## config.mk

```make
export PLATFORM = asap7
export DESIGN_NAME = jtbubl_rom_slot
export DESIGN_NICKNAME = d
export VERILOG_FILES = /design/src/rtl/jtbubl_rom_slot.sv
export SDC_FILE = /design/constraint.sdc
export NUM_CORES = 1
export LEC_CHECK = 0
export BUFFER_PORTS_ARGS = -buffer_cell BUFx2_ASAP7_75t_R
export CAP_MARGIN = 20
export CORE_MARGIN = 1
export CORE_UTILIZATION = 28
export CORNER = WC
export DETAILED_ROUTE_END_ITERATION = 8
export MAX_ROUTING_LAYER = M5
export SETUP_SLACK_MARGIN = 30.0
export SYNTH_ARGS = -nofsm -noshare
export SYNTH_HDL_FRONTEND = slang
export SYNTH_SLANG_ARGS = --single-unit
export TNS_END_PERCENT = 50
```

## constraint.sdc

```tcl
# times in ps, capacitances in fF
create_clock -name clk -period 680 [get_ports clk]
set_clock_uncertainty 5 [all_clocks]
set_input_delay 34 -clock clk [delete_from_list [all_inputs] [get_ports clk]]
set_output_delay 34 -clock clk [all_outputs]
set_load 10 [all_outputs]
```

## src/rtl/jtbubl_rom_slot.sv

```systemverilog
// Graphics ROM slot: fetches a 32-bit pair of 16-bit SDRAM words per request
// and holds the last pair so a repeated address is served without SDRAM access.
module jtbubl_rom_slot #(
   parameter logic [21:0] BASE  = 22'h0,
   parameter bit          LATCH = 1'b1
)(
   input  logic        clk,
   input  logic        rst,
   input  logic        rom_cs,
   input  logic [17:0] rom_addr,
   output logic [31:0] rom_data,
   output logic        rom_ok,
   output logic        sdram_req,
   output logic [21:0] sdram_addr,
   input  logic        sdram_ack,
   input  logic        sdram_rdy,
   input  logic [15:0] sdram_din
);

   typedef enum logic [1:0] {IDLE, REQ, WAIT0, WAIT1} state_t;

   state_t      state;
   logic [17:0] addr_q;
   logic        valid;
   logic [31:0] data_q;
   logic        hit;

   assign hit        = valid && (addr_q == rom_addr);
   assign rom_ok     = rom_cs && hit && (state == IDLE);
   assign rom_data   = data_q;
   // Address comes from the captured request, so it cannot move mid-fetch.
   assign sdram_addr = BASE + {4'd0, addr_q};

   always_ff @(posedge clk) begin
      if (rst) begin
         state     <= IDLE;
         sdram_req <= 1'b0;
         valid     <= 1'b0;
         addr_q    <= 18'd0;
         data_q    <= 32'd0;
      end else begin
         case (state)
            IDLE: begin
               if (rom_cs && !hit) begin
                  addr_q    <= rom_addr;
                  valid     <= 1'b0;
                  sdram_req <= 1'b1;
                  state     <= REQ;
               end
            end
            REQ: begin
               if (sdram_ack) begin
                  sdram_req <= 1'b0;
                  state     <= WAIT0;
               end
            end
            WAIT0: begin
               if (sdram_rdy) begin
                  data_q[15:0] <= sdram_din;
                  state        <= WAIT1;
               end
            end
            WAIT1: begin
               if (sdram_rdy) begin
                  data_q[31:16] <= sdram_din;
                  valid         <= 1'b1;
                  state         <= IDLE;
               end
            end
            default: state <= IDLE;
         endcase
         // Without latching, a dropped chip select forgets the held word.
         if (!LATCH && !rom_cs)
            valid <= 1'b0;
      end
   end

endmodule

```

**Word-level counts from Yosys, hierarchy flattened**

Index checks and enable logic that the tools add are counted.

- Eq/ne operators: 8
- Mux-type cells: 11
- Reduce and logical (&&, ||, !) cells: 14

Operators with widths:

| operator | number |
|---|---|
| $eq 18x18->1 | 1 |
| $mux 2 | 4 |
| $pmux 2 s4 | 1 |
| $ne 2x2->1 const B | 3 |
| $reduce_and 2->1 | 3 |
| $reduce_and 3->1 | 2 |
| $eq 2x2->1 const B | 2 |
| $logic_and 1x1->1 | 4 |
| $mux 1 | 4 |
| $pmux 1 s2 | 2 |
| $reduce_and 4->1 | 1 |
| $reduce_bool 2->1 | 2 |
| $eq 2x1->1 const B | 1 |
| $logic_not 2->1 | 1 |
| $ne 2x1->1 const B | 1 |
| $logic_not 1->1 | 1 |

- Register bits after elaboration: 54
- Input port bits: 39
- Output and inout port bits: 56
- Logic and storage cells: 39

**Longest topological paths before layout**

Gate-level depths: netlist of the first run.

- Depth in word-level cells: 6
- Mapped depth: 9
- Depth with buffers taken out: 6

**Worst setup path after synthesis of the first run**

Ideal clock, no wire load.

- Path kind: flip-flop to flip-flop
- Start point: reg addr_q[12]
- End point: reg valid
- Setup time: 29.9 ps
- Data arrival time: 471.3 ps
- Data required time: 645.1 ps
- Setup slack: 173.8 ps
- Cell stages (with the launch flop): 10
- Path buffers: 3
- Clock period less this slack: 506.2 ps
- Cells stage by stage: DFFHQNx1 > BUFx6f > AO222x2 > OR5x1 > OR4x1 > OA21x2 > BUFx12f > BUFx12f > OR3x1 > OAI21x1

- Cells in the longest elaborated chain, start to end: 6

RTL lines:

| item | RTL line | text |
|---|---|---|
| start: declaration | 23 | `logic [17:0] addr_q;` |
| start signal: assignment | 45 | `addr_q <= rom_addr;` |
| $eq 18x18->1 | 28 | `assign hit = valid && (addr_q == rom_addr);` |
| $logic_and 1x1->1 | 28 |  |
| $logic_not 1->1 | 44 | `if (rom_cs && !hit) begin` |
| $logic_and 1x1->1 | 44 |  |
| $ne 2x1->1 (no source line) | - |  |
| $reduce_and 3->1 (no source line) | - |  |
| end signal: assignment | 38 | `valid <= 1'b0;` |
| end signal: assignment | 46 | `valid <= 1'b0;` |
| end signal: assignment | 66 | `valid <= 1'b1;` |
| end: declaration | 24 | `logic valid;` |

No other way between the ends.
A chain may end at the register's enable or synchronous reset.

**Final worst setup path of the first run**

- Start point: reg addr_q[0]
- End point: out rom_ok

- Cells in the longest elaborated chain, start to end: 4

RTL lines:

| item | RTL line | text |
|---|---|---|
| $eq 18x18->1 | 28 |  |
| $logic_and 1x1->1 | 28 |  |
| $logic_and 1x1->1 (2 in series) | 29 | `assign rom_ok = rom_cs && hit && (state == IDLE);` |
| end: declaration | 12 | `output logic rom_ok,` |

No other way between the ends.

==> impl_metrics.toml, run 1 <==
[outcome]
outcome = "complete, no violations"

[worst_setup_path]
reg2reg_depth = 7
crit_path_end_kind = "primary output"
crit_start = "addr_q[0]$_SDFFE_PP0P_"
path_class = "flop to primary output"
worst-path-max-fanout = 3
start_kind = "flop"
timing.rr.start = "addr_q[8]$_SDFFE_PP0P_"
crit_required_ps = 641
arrival_ps = 546

[clock_tree]
cts_hold_buf = 31
post_cts_resized = 0
cts.clk_slew.worst_paths_ps = 47
cts_setup_buffers = 0
cts_buffers = 5
cts_tree = "done"
max-clock-path-buffers = 2
cts_htree_levels = 2
cts_sinks = 54
clk_latency_ps = 87
clockRootBuffer = "BUFx4"

[global_route]
grt_pass1_vias = 3153
grt.overflow.total = 0
grt_first_pass_wirelength_um = 1440
grt_max_degree = 53
grt_use_total = 0.0683

[power]
clock_power_share = 0.220
seqPwrFrac = 0.427
finalPower_uw = 217
switching_share = 0.359
internal-power_uw = 139
power_per_cell_area_nw_per_um2 = 4280
ir_drop_mv = 0.975
p_comb_frac = 0.353
p_leak_nw = 667
p_sw_uw = 78.0

[logic_synthesis]
synth_area_per_cell_um2 = 0.123
syn_inst = 345
yosysSeqAreaShare = 0.370
ys_ff_latch = 54
synth_cell_types = 26
synth_ff_type = "DFFHQNx1"
yosys_warnings = 1
syn_area_um2 = 42.5
async_flop_share = 0

[timing]
fmax_mhz = 1710
worst_pin_slew_ps = 257
holdWs_ps = 1.81
setup_ws_ps = 95.4
drv_slew = 0
hold_violations = 0
slew_headroom = 0.197
rsz0062_at_grt = "no"
final.setup.tns_ps = 0
final.period_utilization = 0.860
layout_min_cycle_time_ps = 585
setup_viol = 0

[floorplan]
io_pins = 95
fp.coreArea_um2 = 149
fp-row-count = 45
dieArea_um2 = 205
dieHeight_um = 14.3
die_x_um = 14.3
start_util = 0.286

[finish]
final_cells = 516
mostFrequentLayoutCells = "BUFx2 (125), INVx1 (55), DFFHQNx1 (54)"
drive_above_1_share = 0.495
diodes = 0
nets = 464
final_common_cell = "BUFx2"
syn_to_final_growth_pct = 19.4

[placed_design]
portBuffers = 90
place_ws_ps = 106
gp_congestion = 0.539
placed_cells = 476
dp_hpwl_um = 650

[hold_path]
worst_hold_startpoint = "rom_addr[10]"
hold_depth = 3
hp-class = "input port to flop"

[drt]
dr_total_vias = 3005
wire_per_inst_um = 1.70
drtAntennaViolNets = 0
vias_per_cell = 5.82
wl_um = 876
drtIter0Drc = 82
first_pass_iters = 2
post-route-drc-count = 0

[run]
maxCapViolations = 0
[kinds of logic (layout without fill, tap and decap cells)]
| group | Yosys count | in the layout | share of synthesized area |
|---|---|---|---|
| other cells | 1 | 4 | 0.00103 |
| compound gates | 46 | 46 | 0.128 |
| xor+xnor | 13 | 13 | 0.0490 |
| simple gates | 119 | 119 | 0.280 |
| flops | 54 | 54 | 0.370 |
| buf+inv | 112 | 190 | 0.172 |
[path summary, 6_finish.rpt]
kind	end	slack (ps)
min reg2reg	sdram_req$_SDFFE_PP0P_	73
max reg2reg	addr_q[1]$_SDFFE_PP0P_	100
max	rom_ok	95
min	addr_q[10]$_SDFFE_PP0P_	2
[routing by layer]
layer	vias to the layer above	track usage	routed length [um]
M4	74	0.0132	45
M5	0	0.0277	64
M2	1548	0.109	345
M1	1233	-	-
M3	150	0.106	421
M6	0	-	0
M7	-	-	0
[power groups by stage]
stage / registers, mW / logic, mW / clock network, mW
final: 0.0928 / 0.0767 / 0.0479
after global routing: 0.0934 / 0.0799 / 0.0510
after CTS: 0.0928 / 0.0772 / 0.0488
after detailed placement: 0.0962 / 0.0746 / 0
after global placement: 0.0960 / 0.0743 / 0
after floorplan: 0.0953 / 0.0685 / 0
[per-stage QoR]
stage           util  area [um2]
6_report       0.341        50.8
2_1_floorplan      -        42.7
5_1_grt        0.341        50.8
4_1_cts        0.341        50.7
3_5_place_dp   0.318        47.4
3_3_place_gp   0.318        47.4
[worst max-delay path, stage by stage, from the launching register on]
cell and delay (ps):
DFFHQNx1 103, XNOR2x2 66, OR4x1 59, OR4x1 60
OR3x1 53, NOR2x1 25, AND2x2 34, BUFx2 57
[registers in the layout (all words and copies together) (netlist names)]
name       count
addr_q        18
rom_data      32
sdram_req      1
state          2
valid          1
[Yosys cell counts (3+ instances only)]
cell type  instances  area, um2
AND2x2             7      0.612
AND3x1            21       1.84
AO21x1             3      0.262
BUFx12f            3      0.787
BUFx2             49       3.57
DFFHQNx1          54       15.7
INVx1             56       2.45
NAND2x1           32       2.80
NOR2x1             6      0.525
NOR3x1            18       2.89
OA211x2           32       3.73
OA21x2             3      0.306
OR2x2             19       1.66
OR3x1              6      0.525
OR4x1              7      0.714
OR5x1              3      0.350
XNOR2x2           13       2.08
[area by class of cell]
class / count / area [um2]
Clock buffer: 7 / 1.02
Clock inverter: 1 / 0.0729
Fill cell: 721 / 98.1
Inverter: 56 / 2.46
Multi-Input combinational cell: 178 / 19.4
Sequential cell: 54 / 15.7
Tap cell: 90 / 2.62
Tie cell: 4 / 0.175
Timing Repair Buffer: 126 / 9.27
Power figures use the tool's default switching activity.
==> run 2: changes to the inputs <==
--- a/config.mk
+++ b/config.mk
@@ -5,6 +5,7 @@
 export SDC_FILE = /design/constraint.sdc
 export NUM_CORES = 1
 export LEC_CHECK = 0
+export ABC_AREA = 1
 export BUFFER_PORTS_ARGS = -buffer_cell BUFx2_ASAP7_75t_R
 export CAP_MARGIN = 20
 export CORE_MARGIN = 1
@@ -12,6 +13,7 @@
 export CORNER = WC
 export DETAILED_ROUTE_END_ITERATION = 8
 export MAX_ROUTING_LAYER = M5
+export RECOVER_POWER = 25
 export SETUP_SLACK_MARGIN = 30.0
 export SYNTH_ARGS = -nofsm -noshare
 export SYNTH_HDL_FRONTEND = slang
==> run 2 against run 1 <==
Clock-buffer cell count down 2. Global-route usage up 0.79 points. Synthesized cell count up 3.2%.
==> impl_metrics.toml, run 2 <==
[drt]
drtAntennaViolNets = 0
drtIter0Drc = 46
dr_total_vias = 3265
post-route-drc-count = 0
wl_um = 964
first_pass_iters = 2
vias_per_cell = 5.76
wire_per_inst_um = 1.70

[worst_setup_path]
start_kind = "flop"
cp_slowest_stage_delay_ps = 121
worst-path-max-fanout = 20
reg2reg_depth = 12
crit_required_ps = 744
crit_slowest_cell = "DFFHQNx1"
crit_path_end_kind = "flop"
arrival_ps = 628
crit_chain = "INVx4 -> AOI22x1 -> NAND2x1 -> INVx2 -> NAND2x1 -> NOR2x1 -> AOI21x1 -> NAND2x2 -> BUFx5 -> NOR2x1 -> AOI211x1 -> BUFx2"
path_class = "flop to flop"

[timing]
drv_slew = 0
fmax_mhz = 1770
worst_pin_slew_ps = 247
hold_violations = 0
final.period_utilization = 0.830
final.setup.tns_ps = 0
rsz0062_at_grt = "no"
holdWs_ps = 4.10
layout_min_cycle_time_ps = 565
setup_viol = 0
slew_headroom = 0.229

[finish]
diodes = 0
utilization = 0.360
final_cells = 567
final_common_cell = "BUFx2"
nets = 516
syn_to_final_growth_pct = 24.9
largest_reg_flops = 32
mostFrequentLayoutCells = "BUFx2 (154), INVx1 (66), DFFHQNx1 (54)"
drive_above_1_share = 0.478

[hold_path]
hp-class = "input port to flop"
hold_depth = 5

[logic_synthesis]
synth_top_cell_by_area = "DFFHQNx1"
syn_inst = 356
synth_cell_types = 30
netlist.area_leader.share = 0.362
synth_ff_type = "DFFHQNx1"
synthTopCellsByArea = "DFFHQNx1 (36%), OA21x2 (7.8%), INVx1 (6.7%), OAI21x1 (5.9%), AOI21x1 (5.6%)"
yosys_warnings = 1
synth_area_per_cell_um2 = 0.122
synth.most_common_cell = "INVx1"
yosysSeqAreaShare = 0.362
async_flop_share = 0
ys_ff_latch = 54
synth_common_cells = "INVx1 (67), DFFHQNx1 (54), BUFx2 (33), OA21x2 (33), NOR2x1 (23)"
syn_area_um2 = 43.4

[power]
finalPower_uw = 222
ir_drop_mv = 0.971
p_leak_nw = 669
power_per_cell_area_nw_per_um2 = 4090

[floorplan]
die_x_um = 14.5
io_pins = 95
fp.coreArea_um2 = 151
start_util = 0.288
dieArea_um2 = 209
dieHeight_um = 14.5
fp-row-count = 45

[clock_tree]
clockRootBuffer = "BUFx4"
cts.clk_slew.worst_paths_ps = 46
cts_buffers = 5
cts_htree_levels = 2
max-clock-path-buffers = 2
cts_tree = "done"
cts_setup_buffers = 0
cts_sinks = 54
clk_latency_ps = 88
post_cts_resized = 0

[global_route]
grt_pass1_vias = 3315
grt.overflow.total = 0
grt_first_pass_wirelength_um = 1560
grt_max_degree = 43
grt_use_total = 0.0763

[placed_design]
portBuffers = 90
placed_cells = 499
gp_congestion = 0.574
dp_hpwl_um = 717

[run]
maxCapViolations = 0

[outcome]
outcome = "complete, no violations"
run 2: cell count changes in the layout (fill, tap and decap cells not counted), moves of 16 or more:
cell     previous run  this run
OA21x2              3        33
BUFx2             125       154
OAI21x1             1        22
AOI21x1             2        21
OR2x2              19         0
NOR2x1              6        23
AND3x1             21         5
NOR3x1             18         2
OA211x2            32        16
run 2: final cells by class:
class / instances / area [um2]
Clock buffer: 5 / 0.510
Fill cell: 764 / 96.6
Timing Repair Buffer: 155 / 11.3
Tap cell: 90 / 2.62
Tie cell: 4 / 0.175
Sequential cell: 54 / 15.7
Inverter: 71 / 3.22
Clock inverter: 2 / 0.175
Multi-Input combinational cell: 186 / 20.5
run 2: timing repair:
item                                    4_1_cts  5_1_grt
hold endpoints to repair                     37        1
endpoints found under the setup margin        0        0
hold buffers                                 60        1
run 2: cells by family (layout without fill, tap and decap cells):
group	count (synthesis)	after routing	synth area share
buffers and inverters	115	233	0.165
AO/OA/AOI/OAI	105	105	0.278
AND/OR/NAND/NOR	72	72	0.160
flip-flops	54	54	0.362
XOR/XNOR	9	9	0.0336
other	1	4	0.00101
run 2: metal layers:
layer | GRT usage | routed length, um | vias to the layer above
M7 | - | 0 | -
M5 | 0.0216 | 42 | 0
M3 | 0.117 | 455 | 141
M6 | - | 0 | 0
M4 | 0.0236 | 75 | 46
M2 | 0.123 | 391 | 1718
M1 | - | - | 1360
run 2: where the power goes:
group | total, mW | internal, mW | switching, mW
logic | 0.0914 | 0.0307 | 0.0601
clock network | 0.0358 | 0.0118 | 0.0240
registers | 0.0948 | 0.0863 | 0.00835
total | 0.222 | 0.129 | 0.0925
run 2: worst paths after layout:
| path | from | to | slack, ps |
|---|---|---|---|
| worst max register to register | addr_q[9]$_SDFFE_PP0P_ | addr_q[7]$_SDFFE_PP0P_ | 115 |
| worst min register to register | addr_q[3]$_SDFFE_PP0P_ | addr_q[3]$_SDFFE_PP0P_ | 82 |
| worst min-delay path | rom_cs | state[1]$_SDFFE_PP0P_ | 4 |
| worst max-delay path | addr_q[9]$_SDFFE_PP0P_ | addr_q[7]$_SDFFE_PP0P_ | 115 |
run 2: metrics by stage:
step           setup slack (ps)  instance area [um2]
2_1_floorplan               241                 43.6
3_3_place_gp                148                 49.1
3_5_place_dp                145                 49.1
4_1_cts                     113                 54.2
5_1_grt                    84.6                 54.3
6_report                    115                 54.3
run 2: critical path, delay by kind of cell (launching register included):
family / cells / cell delay [ps]
AOI/OAI and AO/OA: 3 / 77
buffers and inverters: 4 / 161
DFF: 1 / 121
and+or+nand+nor: 5 / 175
==> run 3: changes to the inputs <==
==> constraint.sdc (replaced) <==
# times in ps, capacitances in fF
create_clock -name clk -period 510 [get_ports clk]
set_clock_uncertainty 5 [all_clocks]
set_input_delay 25.5 -clock clk [delete_from_list [all_inputs] [get_ports clk]]
set_output_delay 25.5 -clock clk [all_outputs]
set_load 10 [all_outputs]
==> run 3 against run 2 <==
Combinational power rose by 42%. Sequential power rose by 32%. Clock-buffer cell count rose by 1. Sequential share of layout area fell by 1.1 points. First-iteration DRC count rose by 26%. Global-route usage rose by 0.13 points. Die area did not move. Largest cell class unchanged. Largest power group is now combinational cells.
==> impl_metrics.toml, run 3 (synthesis results as in run 2) <==
[worst_setup_path]
crit_slowest_cell = "DFFHQNx1"
start_kind = "flop"
crit_path_end_kind = "primary output"
crit_required_ps = 480
arrival_ps = 431
worst-path-max-fanout = 4
cp_slowest_stage_delay_ps = 109
crit_chain = "XNOR2x2 -> NOR2x1 -> NAND2x1 -> NOR3x1 -> AND3x1 -> BUFx2"
path_class = "flop to primary output"

[timing]
rsz0062_at_grt = "no"
worst_pin_slew_ps = 191
fmax_mhz = 2170
layout_min_cycle_time_ps = 462
drv_slew = 0
hold_violations = 0
slew_headroom = 0.402
final.setup.tns_ps = 0
final.period_utilization = 0.906
setup_viol = 0

[global_route]
grt_use_total = 0.0775
grt.overflow.total = 0
grt_first_pass_wirelength_um = 1610
grt_max_degree = 29
grt_pass1_vias = 3342

[finish]
drive_above_1_share = 0.507
final_common_cell = "BUFx2"
nFillCells = 789
diodes = 0
syn_to_final_growth_pct = 30.1
largest_reg_flops = 32
final_cells = 595
utilization = 0.374
nets = 544
mostFrequentLayoutCells = "BUFx2 (180), INVx1 (66), DFFHQNx1 (54)"

[hold_path]
hp-class = "input port to flop"

[clock_tree]
cts_tree = "done"
cts_htree_levels = 2
cts_buffers = 5
max-clock-path-buffers = 2
cts_sinks = 54
clockRootBuffer = "BUFx4"
cts.clk_slew.worst_paths_ps = 47
clk_latency_ps = 87

[floorplan]
start_util = 0.288
die_x_um = 14.5
fp-row-count = 45
dieArea_um2 = 209
io_pins = 95
dieHeight_um = 14.5
fp.coreArea_um2 = 151

[placed_design]
portBuffers = 90
gp_congestion = 0.570
placed_cells = 504
dp_hpwl_um = 716

[drt]
drtAntennaViolNets = 0
dr_total_vias = 3398
post-route-drc-count = 0
wire_per_inst_um = 1.70
wl_um = 1010
first_pass_iters = 2
vias_per_cell = 5.71
drtIter0Drc = 58

[power]
p_leak_nw = 703
power_per_cell_area_nw_per_um2 = 5390
ir_drop_mv = 1.21
finalPower_uw = 304

[run]
maxCapViolations = 0

[outcome]
outcome = "complete, no violations"
run 3: changes by cell type in the layout (fill, tap and decap cells not counted), sizes merged:
cell	previous run	this run
INV	73	72
BUF	160	189
run 3: timing repair:
item,CTS,global route
setup endpoints to repair,0,10
endpoints found under the hold margin,37,1
hold buffers,72,1
setup buffers,0,11
resized for setup,0,0
run 3: stage by stage:
step / setup slack, ps / instance area [um2] / hold WS, ps
after floorplan: 71.3 / 43.6 / 30.9
after global placement: 59.7 / 49.7 / 62.2
after detailed placement: 52.8 / 49.7 / 63.8
after CTS: 37.2 / 55.6 / 0.221
after global routing: 29.2 / 56.5 / 10.6
final: 48.1 / 56.5 / 15.7
run 3: final timing paths:
check / startpoint / to / slack [ps] / depth (start not counted)
max: addr_q[1]$_SDFFE_PP0P_ / rom_ok / 48 / 6
min: sdram_din[9] / rom_data[25]$_SDFFE_PP0P_ / 16 / 4
max reg2reg: addr_q[2]$_SDFFE_PP0P_ / addr_q[1]$_SDFFE_PP0P_ / 52 / 10
min reg2reg: addr_q[13]$_SDFFE_PP0P_ / addr_q[13]$_SDFFE_PP0P_ / 83 / 1
run 3: cell type report:
type	instances	area (um2)	area share
multi-input combinational	186	20.5	0.362
sequential	54	15.7	0.279
timing repair buffer	183	13.6	0.240
inverter	71	3.22	0.0570
tap	90	2.62	0.0464
clock buffer	6	0.627	0.0111
tie	4	0.175	0.00310
clock inverter	1	0.0729	0.00129
run 3: per-layer routing:
| layer | routed length (um) | vias up | share of wire | GRT usage |
|---|---|---|---|---|
| M1 | - | 1417 | - | - |
| M2 | 421 | 1777 | 0.42 | 0.129 |
| M3 | 472 | 152 | 0.47 | 0.116 |
| M4 | 75 | 52 | 0.074 | 0.0230 |
| M5 | 42 | 0 | 0.042 | 0.0222 |
| M6 | 0 | 0 | 0 | - |
| M7 | 0 | - | 0 | - |
run 3: worst max-delay path, delay by kind of cell (launching register included):
family                    cells  cell delay [ps]
xor gates and xnor gates      1               66
buffers and inverters         1               60
DFF                           1              109
and+or+nand+nor               4              106
run 3: where the power goes:
part	leakage (nW)	internal [mW]	total, mW	switching [mW]
registers	143	0.115	0.125	0.00990
logic	550	0.0459	0.130	0.0839
clock network	11.2	0.0174	0.0490	0.0315
total	703	0.178	0.304	0.125
